[config.mk]
export PLATFORM = asap7
export DESIGN_NAME = sync_fifo
export DESIGN_NICKNAME = d
export VERILOG_FILES = /design/src/rtl/sync_fifo.sv
export SDC_FILE = /design/constraint.sdc
export NUM_CORES = 1
export LEC_CHECK = 0
export ABC_AREA = 0
export BUFFER_PORTS_ARGS = -buffer_cell BUFx2_ASAP7_75t_R
export CAP_MARGIN = 20
export CORE_ASPECT_RATIO = 1.75
export CORE_MARGIN = 1.2
export CORE_UTILIZATION = 55
export CORNER = TC
export CTS_BUF_LIST = BUFx8_ASAP7_75t_R
export DETAILED_ROUTE_END_ITERATION = 7
export GPL_ROUTABILITY_DRIVEN = 0
export GPL_TIMING_DRIVEN = 1
export HOLD_SLACK_MARGIN = 2.0
export PLACE_DENSITY_LB_ADDON = 0.25
export SLEW_MARGIN = 20
export SYNTH_ARGS = -nofsm -noshare
export SYNTH_HDL_FRONTEND = slang
export SYNTH_SLANG_ARGS = --single-unit
[constraint.sdc]
# times in ps, capacitances in fF
create_clock -name clk -period 990 [get_ports clk]
set_input_delay 99 -clock clk [delete_from_list [all_inputs] [get_ports clk]]
set_output_delay 99 -clock clk [all_outputs]
set_load 2 [all_outputs]
[src/rtl/sync_fifo.sv]
// sync_fifo: single-clock FIFO with optional first-word-fall-through read, programmable
// almost-full/almost-empty thresholds, exact fill level, sticky error flags and flush.
module sync_fifo #(
    parameter int DATA_WIDTH = 16,
    parameter int ADDR_WIDTH = 4,
    parameter bit FWFT = 1'b0,
    parameter int ALMOST_FULL_THRESH = (1 << ADDR_WIDTH) - 2,
    parameter int ALMOST_EMPTY_THRESH = 2
) (
    input  logic                  clk,
    input  logic                  rst,
    input  logic                  flush,
    input  logic                  w_en,
    input  logic [DATA_WIDTH-1:0] w_in,
    output logic                  w_full,
    output logic                  w_almost_full,
    input  logic                  r_en,
    output logic [DATA_WIDTH-1:0] r_out,
    output logic                  r_empty,
    output logic                  r_almost_empty,
    output logic [ADDR_WIDTH:0]   level,
    output logic                  overflow,
    output logic                  underflow
);
    localparam int DEPTH = 1 << ADDR_WIDTH;
    localparam logic [ADDR_WIDTH:0] FULL_LVL = (ADDR_WIDTH+1)'(DEPTH);
    localparam logic [ADDR_WIDTH:0] AF_LVL = (ADDR_WIDTH+1)'(ALMOST_FULL_THRESH);
    localparam logic [ADDR_WIDTH:0] AE_LVL = (ADDR_WIDTH+1)'(ALMOST_EMPTY_THRESH);
    logic [DATA_WIDTH-1:0] mem [DEPTH];
    logic [ADDR_WIDTH:0] wp, rp, rp_n, level_n;
    logic [DATA_WIDTH-1:0] head;
    logic w_acc, r_acc, load;
    always_comb begin
        w_acc = w_en & ~w_full & ~flush;
        r_acc = r_en & ~r_empty & ~flush;
        rp_n = rp + (ADDR_WIDTH+1)'(r_acc);
        level_n = flush ? '0 : level + (ADDR_WIDTH+1)'(w_acc) - (ADDR_WIDTH+1)'(r_acc);
        // In FWFT mode the next head may be the word being written this very edge.
        head = FWFT ? ((rp_n == wp) ? w_in : mem[rp_n[ADDR_WIDTH-1:0]]) : mem[rp[ADDR_WIDTH-1:0]];
        load = FWFT ? (level_n != '0) && (r_empty || r_acc) : r_acc;
    end
    always_ff @(posedge clk)
        if (w_acc)
            mem[wp[ADDR_WIDTH-1:0]] <= w_in;
    always_ff @(posedge clk or posedge rst) begin
        if (rst) begin
            wp <= '0;
            rp <= '0;
            level <= '0;
            r_out <= '0;
            w_full <= 1'b0;
            w_almost_full <= 1'b0;
            r_empty <= 1'b1;
            r_almost_empty <= 1'b1;
            overflow <= 1'b0;
            underflow <= 1'b0;
        end else begin
            wp <= flush ? '0 : wp + (ADDR_WIDTH+1)'(w_acc);
            rp <= flush ? '0 : rp_n;
            level <= level_n;
            r_out <= flush ? '0 : load ? head : r_out;
            w_full <= level_n == FULL_LVL;
            w_almost_full <= level_n >= AF_LVL;
            r_empty <= level_n == '0;
            r_almost_empty <= level_n <= AE_LVL;
            overflow <= ~flush & (overflow | (w_en & w_full));
            underflow <= ~flush & (underflow | (r_en & r_empty));
        end
    end
endmodule

Yosys cells after proc, flatten, opt, wreduce, memory -nomap -nowiden --
Memory sizes are Yosys's and may differ from the RTL's. Cells that the tools add are included.
Storage, ports and cells: bits in registers 37, memory bits (writable) 256, input port bits 21, output and inout port bits 27, word-level logic and storage cells 40, memories 1
Memories:
- mem | depth 16, bits a word 16, read ports 1, clocked after Yosys merged registers in 0, write ports 1, line 29 | logic [DATA_WIDTH-1:0] mem [DEPTH];
Cells by class: add/sub/neg operators 4, magnitude comparators 2, eq/ne operators 1, muxes and demuxes 7, bitwise operators 13, reductions and logical operators 2
Operators with widths (number):
- 16-bit two-way mux | 2
- 5-bit by 1-bit adder with 5-bit output | 3
- 5-bit two-way mux | 3
- 1-bit AND | 8
- 5-bit equality test (second input constant) | 1
- 5-bit by 4-bit greater-or-equal comparator with 1-bit output (second input constant) | 1
- 5-bit by 2-bit less-or-equal comparator with 1-bit output (second input constant) | 1
- 5-bit logical NOT | 1
- 5-bit by 1-bit subtractor with 5-bit output | 1
- 1-bit NOT | 3
- 1-bit two-way mux | 2
- 1-bit OR | 2
- 2-bit nonzero test | 1

Logic depth before layout (Yosys ltp) --
Gate-level depths: netlist (run 1).
depth in word-level cells 7, mapped depth 11

Worst setup path before layout (run 1) --
No wires, ideal clock.
path kind input to register, start point input r_en, end point register w_full, library setup time 22.6 ps, arrival time 380.7 ps, setup slack 586.7 ps, stages on the path 11, path buffers 0, path through NAND2x1 XNOR2x2 OR3x1 INVx1 FAx1 AND4x1 AO21x1 XNOR2x2 OR2x2 INVx1 AND4x1
Between the ends: longest elaborated chain between the ends 5
Ends and longest elaborated chain:
- from (decl) | line 17 | input logic r_en,
- 1-bit AND (2 in a row) | line 35 | r_acc = r_en & ~r_empty & ~flush;
- 5-bit by 1-bit subtractor with 5-bit output | line 37 | level_n = flush ? '0 : level + (ADDR_WIDTH+1)'(w_acc) - (ADDR_WIDTH+1)'(r_acc);
- 5-bit two-way mux | line 37
- named net level_n[4] | line 30 | logic [ADDR_WIDTH:0] wp, rp, rp_n, level_n;
- 5-bit equality test | line 62 | w_full <= level_n == FULL_LVL;
- to (signal assigned) | line 51 | w_full <= 1'b0;
- to (signal assigned) | line 62
- to (decl) | line 15 | output logic w_full,
The timed path passes the listed nets, and every way through them passes these cells. A chain may end at the register's enable or synchronous reset.

Final worst setup path (run 1) --
start point register rp[0], end point register r_out[6]
Between the ends: longest elaborated chain between the ends 3
Ends and longest elaborated chain:
- from (decl) | line 30
- from (signal assigned) | line 59 | rp <= flush ? '0 : rp_n;
- memory read 16 x 16 bit
- 16-bit two-way mux (2 in a row) | line 61 | r_out <= flush ? '0 : load ? head : r_out;
- to (signal assigned) | line 61
- to (decl) | line 18 | output logic [DATA_WIDTH-1:0] r_out,
No other way between the ends. The select of a mux whose other input is x is not followed.

==> results.py, run 1 <==
metrics = {
    "clock_tree": {
        "cts_tree": "built",
        "cts-root-buf": "BUFx8",
        "clkSinkCount": 291,
        "cts_setup_buffers": 0,
        "h-tree-depth": 1,
        "cts_buffers": 30,
        "cts_hold_buffers": 0,
        "cts_buffer_depth": 3,
        "clk_latency_ps": 87,
        "cts_resized": 0,
        "clkSlewWorstSetupHoldPaths_ps": 17,
    },
    "worst_setup_path": {
        "cp.required_ps": 1067,
        "cp-end-kind": "flip-flop",
        "cp-startpoint": "rp[0]",
        "worst-path-max-fanout": 69,
        "timing.rr.start": "rp[0]",
        "path_class": "reg -> reg",
        "cp.arrival_ps": 511,
        "startpoint_type": "flip-flop",
    },
    "run_status": {
        "status": "completed",
    },
    "timing": {
        "hold_viol": 0,
        "layout_min_cycle_time_ps": 434.5,
        "finalCritPeriodShare_pct": 43.89,
        "slew_headroom_pct": 18.01,
        "worst_slew_pin_slew_ps": 262.4,
        "finalMaxSlewViolations": 0,
        "max_freq_mhz": 2302,
        "worst_clock_skew_ps": 6.895,
        "tns_ps": 0,
        "rsz0062_at_grt": "false",
        "setup_violations": 0,
    },
    "drt": {
        "vias_per_cell": 7.402,
        "drt-total-wl_mm": 4.011,
        "drt-initial-drc-count": 358,
        "wire_per_inst_um": 2.371,
        "antenna_left": 0,
        "vias": 12530,
        "first_pass_iters": 4,
        "drc": 0,
    },
    "global_routing": {
        "grt_pass1_vias": 11250,
        "grt_remaining_overflow": 0,
        "track_usage_pct": 10.49,
        "grt_max_degree": 133,
        "grt_pass1_wl_mm": 6.061,
    },
    "finish": {
        "final_area_um2": 202.7,
        "fillCellCount": 1809,
        "area_growth_syn_to_layout_pct": 4.486,
        "n_antenna_cell": 0,
        "drive_gt1_share_pct": 23.77,
        "fin_nets": 1510,
    },
    "synthesis": {
        "ys.flop_type": "DFFHQNx1",
        "synth_cell_type_count": 34,
        "synth_top_cell_area_share_pct": 38.47,
        "avgSynthCellArea_um2": 0.1313,
        "ys_async_sr_fraction_pct": 12.03,
        "yosysTopAreaCell": "DFFHQNx1",
        "ys.warnings.count": 1,
        "ys_ff_latch": 291,
        "yosysSeqAreaShare_pct": 45.31,
        "syn_area_um2": 194.0,
        "syn_inst": 1478,
        "synthTopCellsByArea": "DFFHQNx1 (38%), NAND2x1 (12%), NOR2x1 (7.7%), AO21x1 (7.5%), DFFASRHQNx1 (6.8%)",
    },
    "power_and_ir_drop": {
        "cell_internal_pwr_mw": 0.7070,
        "p_sw_mw": 0.2962,
        "p_leak_nw": 173.9,
        "power_frac_seq_pct": 48.6,
        "power.share.combinational_pct": 26.1,
        "p_sw_share_pct": 29.52,
        "peakVddDrop_uv": 2416,
        "power_density_mw_per_mm2": 4949,
        "clkPwrFrac_pct": 25.3,
    },
    "placement": {
        "dp_hpwl_mm": 2.364,
        "placed_area_um2": 194.9,
        "port_buffers": 47,
    },
    "floorplanning": {
        "core_region_area_um2": 347.6,
        "die_x_um": 16.60,
        "start_util_pct": 55.82,
        "ios": 48,
        "dieHeight_um": 27.25,
        "core.rowCount": 91,
        "dieArea_um2": 452.2,
    },
    "min_path": {
        "hold_path.class": "in -> reg",
        "hold_start": "flush",
    },
    "run": {
        "drv_cap": 0,
    },
}
## cell type report
| class | count | area, µm² | area share (%) |
|---|---|---|---|
| Multi-Input combinational cell | 933 | 89.62 | 44.21 |
| Sequential cell | 291 | 87.92 | 43.37 |
| Clock buffer | 39 | 6.823 | 3.366 |
| Inverter | 137 | 6.094 | 3.006 |
| Tap cell | 182 | 5.307 | 2.618 |
| Timing Repair Buffer | 60 | 4.739 | 2.337 |
| Tie cell | 35 | 1.531 | 0.7551 |
| Clock inverter | 15 | 0.6998 | 0.3452 |
## per-stage QoR
stage	util [%]	setup WS [ps]	total power [mW]	std cells	hold slack (ps)
2_1_floorplan	-	586.7	0.7294	1512	63.81
3_3_place_gp	56.07	537.7	0.7562	1636	65.44
3_5_place_dp	56.07	534.8	0.7583	1636	65.30
4_1_cts	58.24	563.9	1.004	1690	43.47
5_1_grt	58.32	551.2	1.032	1692	43.79
6_report	58.32	555.5	1.003	1692	48.22
## cells in the final DEF, fill, tap and decap left out, drive strengths merged
master / instances
AND5: 2
XNOR2: 8
INV: 152
NOR2: 171
AND3: 13
TIEHI: 35
AO33: 16
OR3: 23
NOR3: 2
OA21: 113
AND2: 9
BUF: 99
OA211: 96
OR4: 16
FA: 1
AO21: 166
OR2: 6
AND4: 5
AOI22: 1
OAI21: 2
AO221: 17
DFFASRHQN: 35
DFFHQN: 256
OR5: 2
NAND2: 264
## synthesized netlist by cell type (2+ instances only)
cell         number
AND4x1            5
NAND2x1         264
INVx1           133
AND2x2            9
OA21x2          113
AO21x1          166
DFFASRHQNx1      35
AO33x2           16
AND3x2            2
OR3x1            20
BUFx3            24
XNOR2x2           8
INVx2             3
BUFx6f           16
OR5x1             2
AND3x1           11
AO221x1          17
OR3x2             3
NOR2x1          171
OR4x1            16
OAI21x1           2
BUFx2            70
OR2x2             6
DFFHQNx1        256
BUFx4f            5
OA211x2          96
NOR3x1            2
## cell families (layout without fill, tap and decap cells)
family / after synthesis / count (layout) / share of synthesized area (%)
adders and majority gates: 1 / 1 / 0.1052
buffers and inverters: 253 / 251 / 8.476
and+or+nand+nor: 513 / 513 / 23.55
other: 1 / 35 / 0.02254
xor gates and xnor gates: 8 / 8 / 0.6613
DFF: 291 / 291 / 45.31
AOI/OAI and AO/OA: 411 / 411 / 21.87
## routing by layer
layer | GRT usage (%) | share of wire [%] | up-vias | wire [µm]
M7 | 0 | 0 | - | 0
M3 | 24.52 | 54 | 671 | 2170
M6 | 0 | 0 | 0 | 0
M5 | 1.759 | 1.8 | 0 | 71
M1 | - | - | 4865 | -
M4 | 1.912 | 8.8 | 65 | 353
M2 | 22.14 | 35 | 6924 | 1415
## power groups by stage
stage,Combinational (mW),Clock [mW],Sequential (mW)
after floorplan,0.237,0,0.493
after global placement,0.258,0,0.498
after detailed placement,0.260,0,0.498
after CTS,0.261,0.255,0.488
after global routing,0.275,0.265,0.491
final,0.262,0.254,0.487
## path summary, 6_finish.rpt
check | endpoint | slack, ps | depth (start not counted)
max in group asynchronous | r_almost_empty | 872 | 3
hold reg to reg | mem[2][13] | 66 | 2
setup / recovery | r_out[6] | 556 | 6
min in group asynchronous | underflow | 48 | 3
setup reg to reg | r_out[6] | 556 | 6
hold / removal | wp[1] | 48 | 2
## state kept, by name (all words and copies together), names as in the netlist
| register | count |
|---|---|
| r_almost_empty | 1 |
| overflow | 1 |
| w_almost_full | 1 |
| r_out | 16 |
| mem | 256 |
| rp | 4 |
| w_full | 1 |
| underflow | 1 |
| wp | 4 |
| r_empty | 1 |
| level | 5 |
## critical path: stages (launching register included)
cell and delay [ps]:
DFFASRHQNx1 75, INVx4 81, BUFx3 111, NAND2x1 18
OA211x2 44, OR4x1 38, AO221x1 29
Note: power is estimated with default switching activity, not from simulation.
==> run 2: changes to the inputs <==
clock period = 440 ps   (was 990 ps; I/O delays follow)
==> results.py, run 2 (synthesized netlist as in run 1, its figures left out) <==
metrics = {
    "run_status": {
        "status": "completed",
    },
    "power_and_ir_drop": {
        "cell_internal_pwr_mw": 1.626,
        "p_sw_share_pct": 29.36,
        "peakVddDrop_uv": 3264,
        "design_power_total_mw": 2.302,
        "power_density_mw_per_mm2": 11230,
        "p_sw_mw": 0.6760,
        "clkPwrFrac_pct": 26.2,
        "power.share.combinational_pct": 26.2,
        "p_leak_nw": 178.2,
        "power_frac_seq_pct": 47.6,
    },
    "floorplanning": {
        "core_region_area_um2": 347.6,
        "dieHeight_um": 27.25,
        "start_util_pct": 55.82,
        "die_x_um": 16.60,
        "dieArea_um2": 452.2,
        "core.rowCount": 91,
        "ios": 48,
    },
    "worst_setup_path": {
        "cp-end-kind": "flip-flop",
        "r2r_slack_ps": 36,
        "startpoint_type": "flip-flop",
        "path_class": "reg -> reg",
        "worst-path-max-fanout": 5,
        "cp.required_ps": 504,
        "cp.arrival_ps": 468,
    },
    "drt": {
        "antenna_left": 0,
        "wl_m2_mm": 1.428,
        "vias": 12640,
        "vias_per_cell": 7.391,
        "wl_m3_mm": 2.143,
        "drt-initial-drc-count": 293,
        "drc": 0,
        "wire_per_inst_um": 2.326,
        "drt-total-wl_mm": 3.977,
        "wl_m4_um": 332,
        "first_pass_iters": 4,
    },
    "timing": {
        "worst_clock_skew_ps": 4.770,
        "worst_slew_pin_slew_ps": 246.5,
        "max_freq_mhz": 2474,
        "slew_headroom_pct": 22.95,
        "holdWs_ps": 5.693,
        "tns_ps": 0,
        "setup_violations": 0,
        "finalWorstSetupSlack_ps": 35.87,
        "layout_min_cycle_time_ps": 404.1,
        "rsz0062_at_grt": "false",
        "hold_viol": 0,
        "finalMaxSlewViolations": 0,
        "finalCritPeriodShare_pct": 91.85,
    },
    "placement": {
        "place_inst": 1652,
        "placed_area_um2": 196.8,
        "dp_hpwl_mm": 2.441,
        "port_buffers": 47,
        "dpl_worst_slack_ps": 38.49,
    },
    "finish": {
        "largest_reg_flops": 256,
        "area_growth_syn_to_layout_pct": 5.666,
        "final_util_pct": 58.98,
        "final_cell_mix": "NAND2x1 (264), DFFHQNx1 (256), NOR2x1 (171)",
        "n_antenna_cell": 0,
        "fin_nets": 1529,
        "final_area_um2": 205.0,
        "layout_commonest_cell": "NAND2x1",
        "final_cells": 1710,
        "drive_gt1_share_pct": 24.80,
    },
    "global_routing": {
        "grt_pass1_vias": 11500,
        "grt_max_degree": 133,
        "grt_pass1_wl_mm": 6.137,
        "track_usage_pct": 10.59,
        "grt_remaining_overflow": 0,
    },
    "clock_tree": {
        "clk_latency_ps": 80,
        "h-tree-depth": 2,
        "cts_resized": 0,
        "cts_buffer_depth": 3,
        "cts_setup_buffers": 0,
        "clkSlewWorstSetupHoldPaths_ps": 17,
        "cts-root-buf": "BUFx8",
        "cts_tree": "built",
        "cts_buffers": 34,
        "cts_hold_buffers": 1,
        "clkSinkCount": 291,
    },
    "run": {
        "drv_cap": 0,
    },
    "min_path": {
        "hold_path.class": "in -> async",
    },
}
[run 2: path summary, 6_finish.rpt]
check,from,end,depth (start not counted)
setup / recovery,r_empty,w_full,11
setup reg to reg,r_empty,w_full,11
min in group clk,r_en,underflow,3
max in group asynchronous,rst,r_out[6],3
hold reg to reg,mem[2][3],mem[2][3],2
hold / removal,rst,level[1],2
[run 2: power groups by stage]
stage / Sequential, mW / Combinational [mW] / Clock, mW
floorplan: 1.11 / 0.533 / 0
global placement: 1.12 / 0.597 / 0
detailed placement: 1.12 / 0.600 / 0
CTS: 1.10 / 0.603 / 0.607
global route: 1.10 / 0.634 / 0.633
finish: 1.10 / 0.603 / 0.603
[run 2: critical path: stages (launching register included)]
cell         delay, ps
DFFASRHQNx1         72
NAND2x1             39
XNOR2x2             45
OR3x1               30
INVx1               15
FAx1                33
AND4x1              30
AO21x1              24
XNOR2x2             27
OR2x2               26
INVx1               16
AND4x1              30
[run 2: metal layers]
metal	vias to the layer above	track usage, %	share of wire (%)
M1	4902	-	-
M2	7038	22.45	36
M3	629	24.36	54
M4	70	2.126	8.3
M5	0	1.990	1.8
M6	0	0	0
M7	-	0	0
[run 2: layout make-up]
type	count	area (µm²)
sequential	291	87.92
fill	1778	142.6
multi-input combinational	933	89.62
tie	35	1.531
clock inverter	15	0.7582
inverter	137	6.094
tap	182	5.307
clock buffer	42	7.348
timing repair buffer	75	6.444
==> run 3: changes to the inputs <==
ABC_AREA = unset   (was 0)
clock period = 400 ps   (was 440 ps; I/O delays follow)
==> results.py, run 3 (synthesized netlist as in run 1, its figures left out) <==
metrics = {
    "timing": {
        "max_freq_mhz": 2575,
        "layout_min_cycle_time_ps": 388.3,
        "setup_violations": 0,
        "finalMaxSlewViolations": 0,
        "rsz0062_at_grt": "false",
        "holdWs_ps": 4.969,
        "finalWorstSetupSlack_ps": 11.67,
        "worst_slew_pin_slew_ps": 244.2,
        "slew_headroom_pct": 23.69,
        "hold_viol": 0,
        "tns_ps": 0,
        "finalCritPeriodShare_pct": 97.08,
        "worst_clock_skew_ps": 6.027,
    },
    "clock_tree": {
        "cts_resized": 0,
        "h-tree-depth": 1,
        "cts-root-buf": "BUFx8",
        "cts_setup_buffers": 0,
        "cts_tree": "built",
        "clk_latency_ps": 85,
        "cts_buffer_depth": 3,
        "clkSlewWorstSetupHoldPaths_ps": 16,
        "clkSinkCount": 291,
        "cts_buffers": 30,
    },
    "worst_setup_path": {
        "path_class": "reg -> reg",
        "cp.arrival_ps": 453,
        "cp-end-kind": "flip-flop",
        "worst-path-max-fanout": 4,
        "r2r_end": "w_full",
        "r2r_slack_ps": 12,
        "startpoint_type": "flip-flop",
        "timing.rr.start": "r_empty",
        "reg2reg_depth": 11,
        "cp.required_ps": 464,
    },
    "global_routing": {
        "grt_pass1_wl_mm": 6.131,
        "track_usage_pct": 10.50,
        "grt_pass1_vias": 11650,
        "grt_remaining_overflow": 0,
        "grt_max_degree": 133,
    },
    "finish": {
        "n_antenna_cell": 0,
        "layout_commonest_cell": "NAND2x1",
        "final_area_um2": 206.7,
        "largest_reg_flops": 256,
        "area_growth_syn_to_layout_pct": 6.545,
        "fin_nets": 1555,
        "final_cell_mix": "NAND2x1 (264), DFFHQNx1 (256), NOR2x1 (171)",
        "drive_gt1_share_pct": 25.84,
    },
    "floorplanning": {
        "die_x_um": 16.60,
        "ios": 48,
        "core_region_area_um2": 347.6,
        "dieHeight_um": 27.25,
        "dieArea_um2": 452.2,
        "core.rowCount": 91,
        "start_util_pct": 55.82,
    },
    "drt": {
        "wl_m3_mm": 2.149,
        "vias": 12780,
        "drt-initial-drc-count": 349,
        "vias_per_cell": 7.356,
        "drt-total-wl_mm": 3.973,
        "wl_m2_mm": 1.424,
        "top_layer": "M5",
        "wire_per_inst_um": 2.286,
        "first_pass_iters": 5,
        "wl_m4_um": 348,
        "antenna_left": 0,
        "drc": 0,
    },
    "min_path": {
        "whs_path_depth": 2,
        "hold_path.class": "in -> reg",
        "hold_path_end": "mem[9][15]",
        "hold_start": "w_in[15]",
    },
    "placement": {
        "dpl_worst_slack_ps": 13.83,
        "placed_area_um2": 198.0,
        "dp_hpwl_mm": 2.469,
        "port_buffers": 47,
    },
    "power_and_ir_drop": {
        "p_leak_nw": 180.9,
        "peakVddDrop_uv": 3573,
        "power_density_mw_per_mm2": 12030,
        "design_power_total_mw": 2.486,
    },
    "run_status": {
        "status": "completed",
    },
    "run": {
        "drv_cap": 0,
    },
}
-- run 3: cell count changes in the layout (fill, tap and decap cells not counted) --
cell / delta
BUFx10: -1
BUFx2: +19
BUFx3: +7
BUFx6f: +5
BUFx8: -5
INVx1: +5
INVx3: -1
INVx4: -1
-- run 3: how the worst max path moves through the flow --
| stage | from | to | cells past startpoint |
|---|---|---|---|
| floorplan | w_full | w_full | 11 |
| global route | w_full | w_full | 10 |
| detailed placement | r_empty | w_full | 11 |
| CTS | r_empty | w_full | 11 |
| finish | r_empty | w_full | 11 |
| global placement | w_full | w_full | 11 |
-- run 3: worst max-delay path, cell delays in order (launching register included) --
cell and delay (ps):
DFFASRHQNx1 73, NAND2x1 28, XNOR2x2 41, OR3x1 30
INVx1 13, FAx1 31, AND4x1 31, AO21x1 23
XNOR2x2 26, OR2x2 25, INVx1 15, AND4x1 30
-- run 3: per-stage QoR --
stage               std cells  utilization (%)
floorplan                1512                -
global placement         1663            56.95
detailed placement       1663            56.95
CTS                      1738            59.47
global route             1738            59.47
finish                   1738            59.47
-- run 3: per-layer routing --
| layer | track usage (%) | vias to the layer above |
|---|---|---|
| M1 | - | 4956 |
| M2 | 22.73 | 7138 |
| M3 | 24.28 | 644 |
| M4 | 1.921 | 46 |
| M5 | 1.493 | 0 |
| M6 | 0 | 0 |
| M7 | 0 | - |
-- run 3: cell type report --
type / count / area (µm²)
clock inverters: 18 / 0.8165
repair buffers: 105 / 8.967
fillers: 1805 / 140.9
flip-flops and latches: 291 / 87.92
tie cells: 35 / 1.531
inverters: 137 / 6.094
well taps: 182 / 5.307
multi-input cells: 933 / 89.62
clock buffers: 37 / 6.474
-- run 3: power by group --
part,leakage (nW),total [mW],switching [mW],internal [mW]
Sequential,61.6,1.20,0.119,1.08
Combinational,110,0.671,0.327,0.344
Clock,9.35,0.611,0.291,0.320
Total,181,2.49,0.738,1.75
-- run 3: timing repair --
action | in CTS | in global routing
setup endpoints to repair | 0 | 1
hold buffers | 20 | 0
endpoints found under the hold margin | 156 | 0
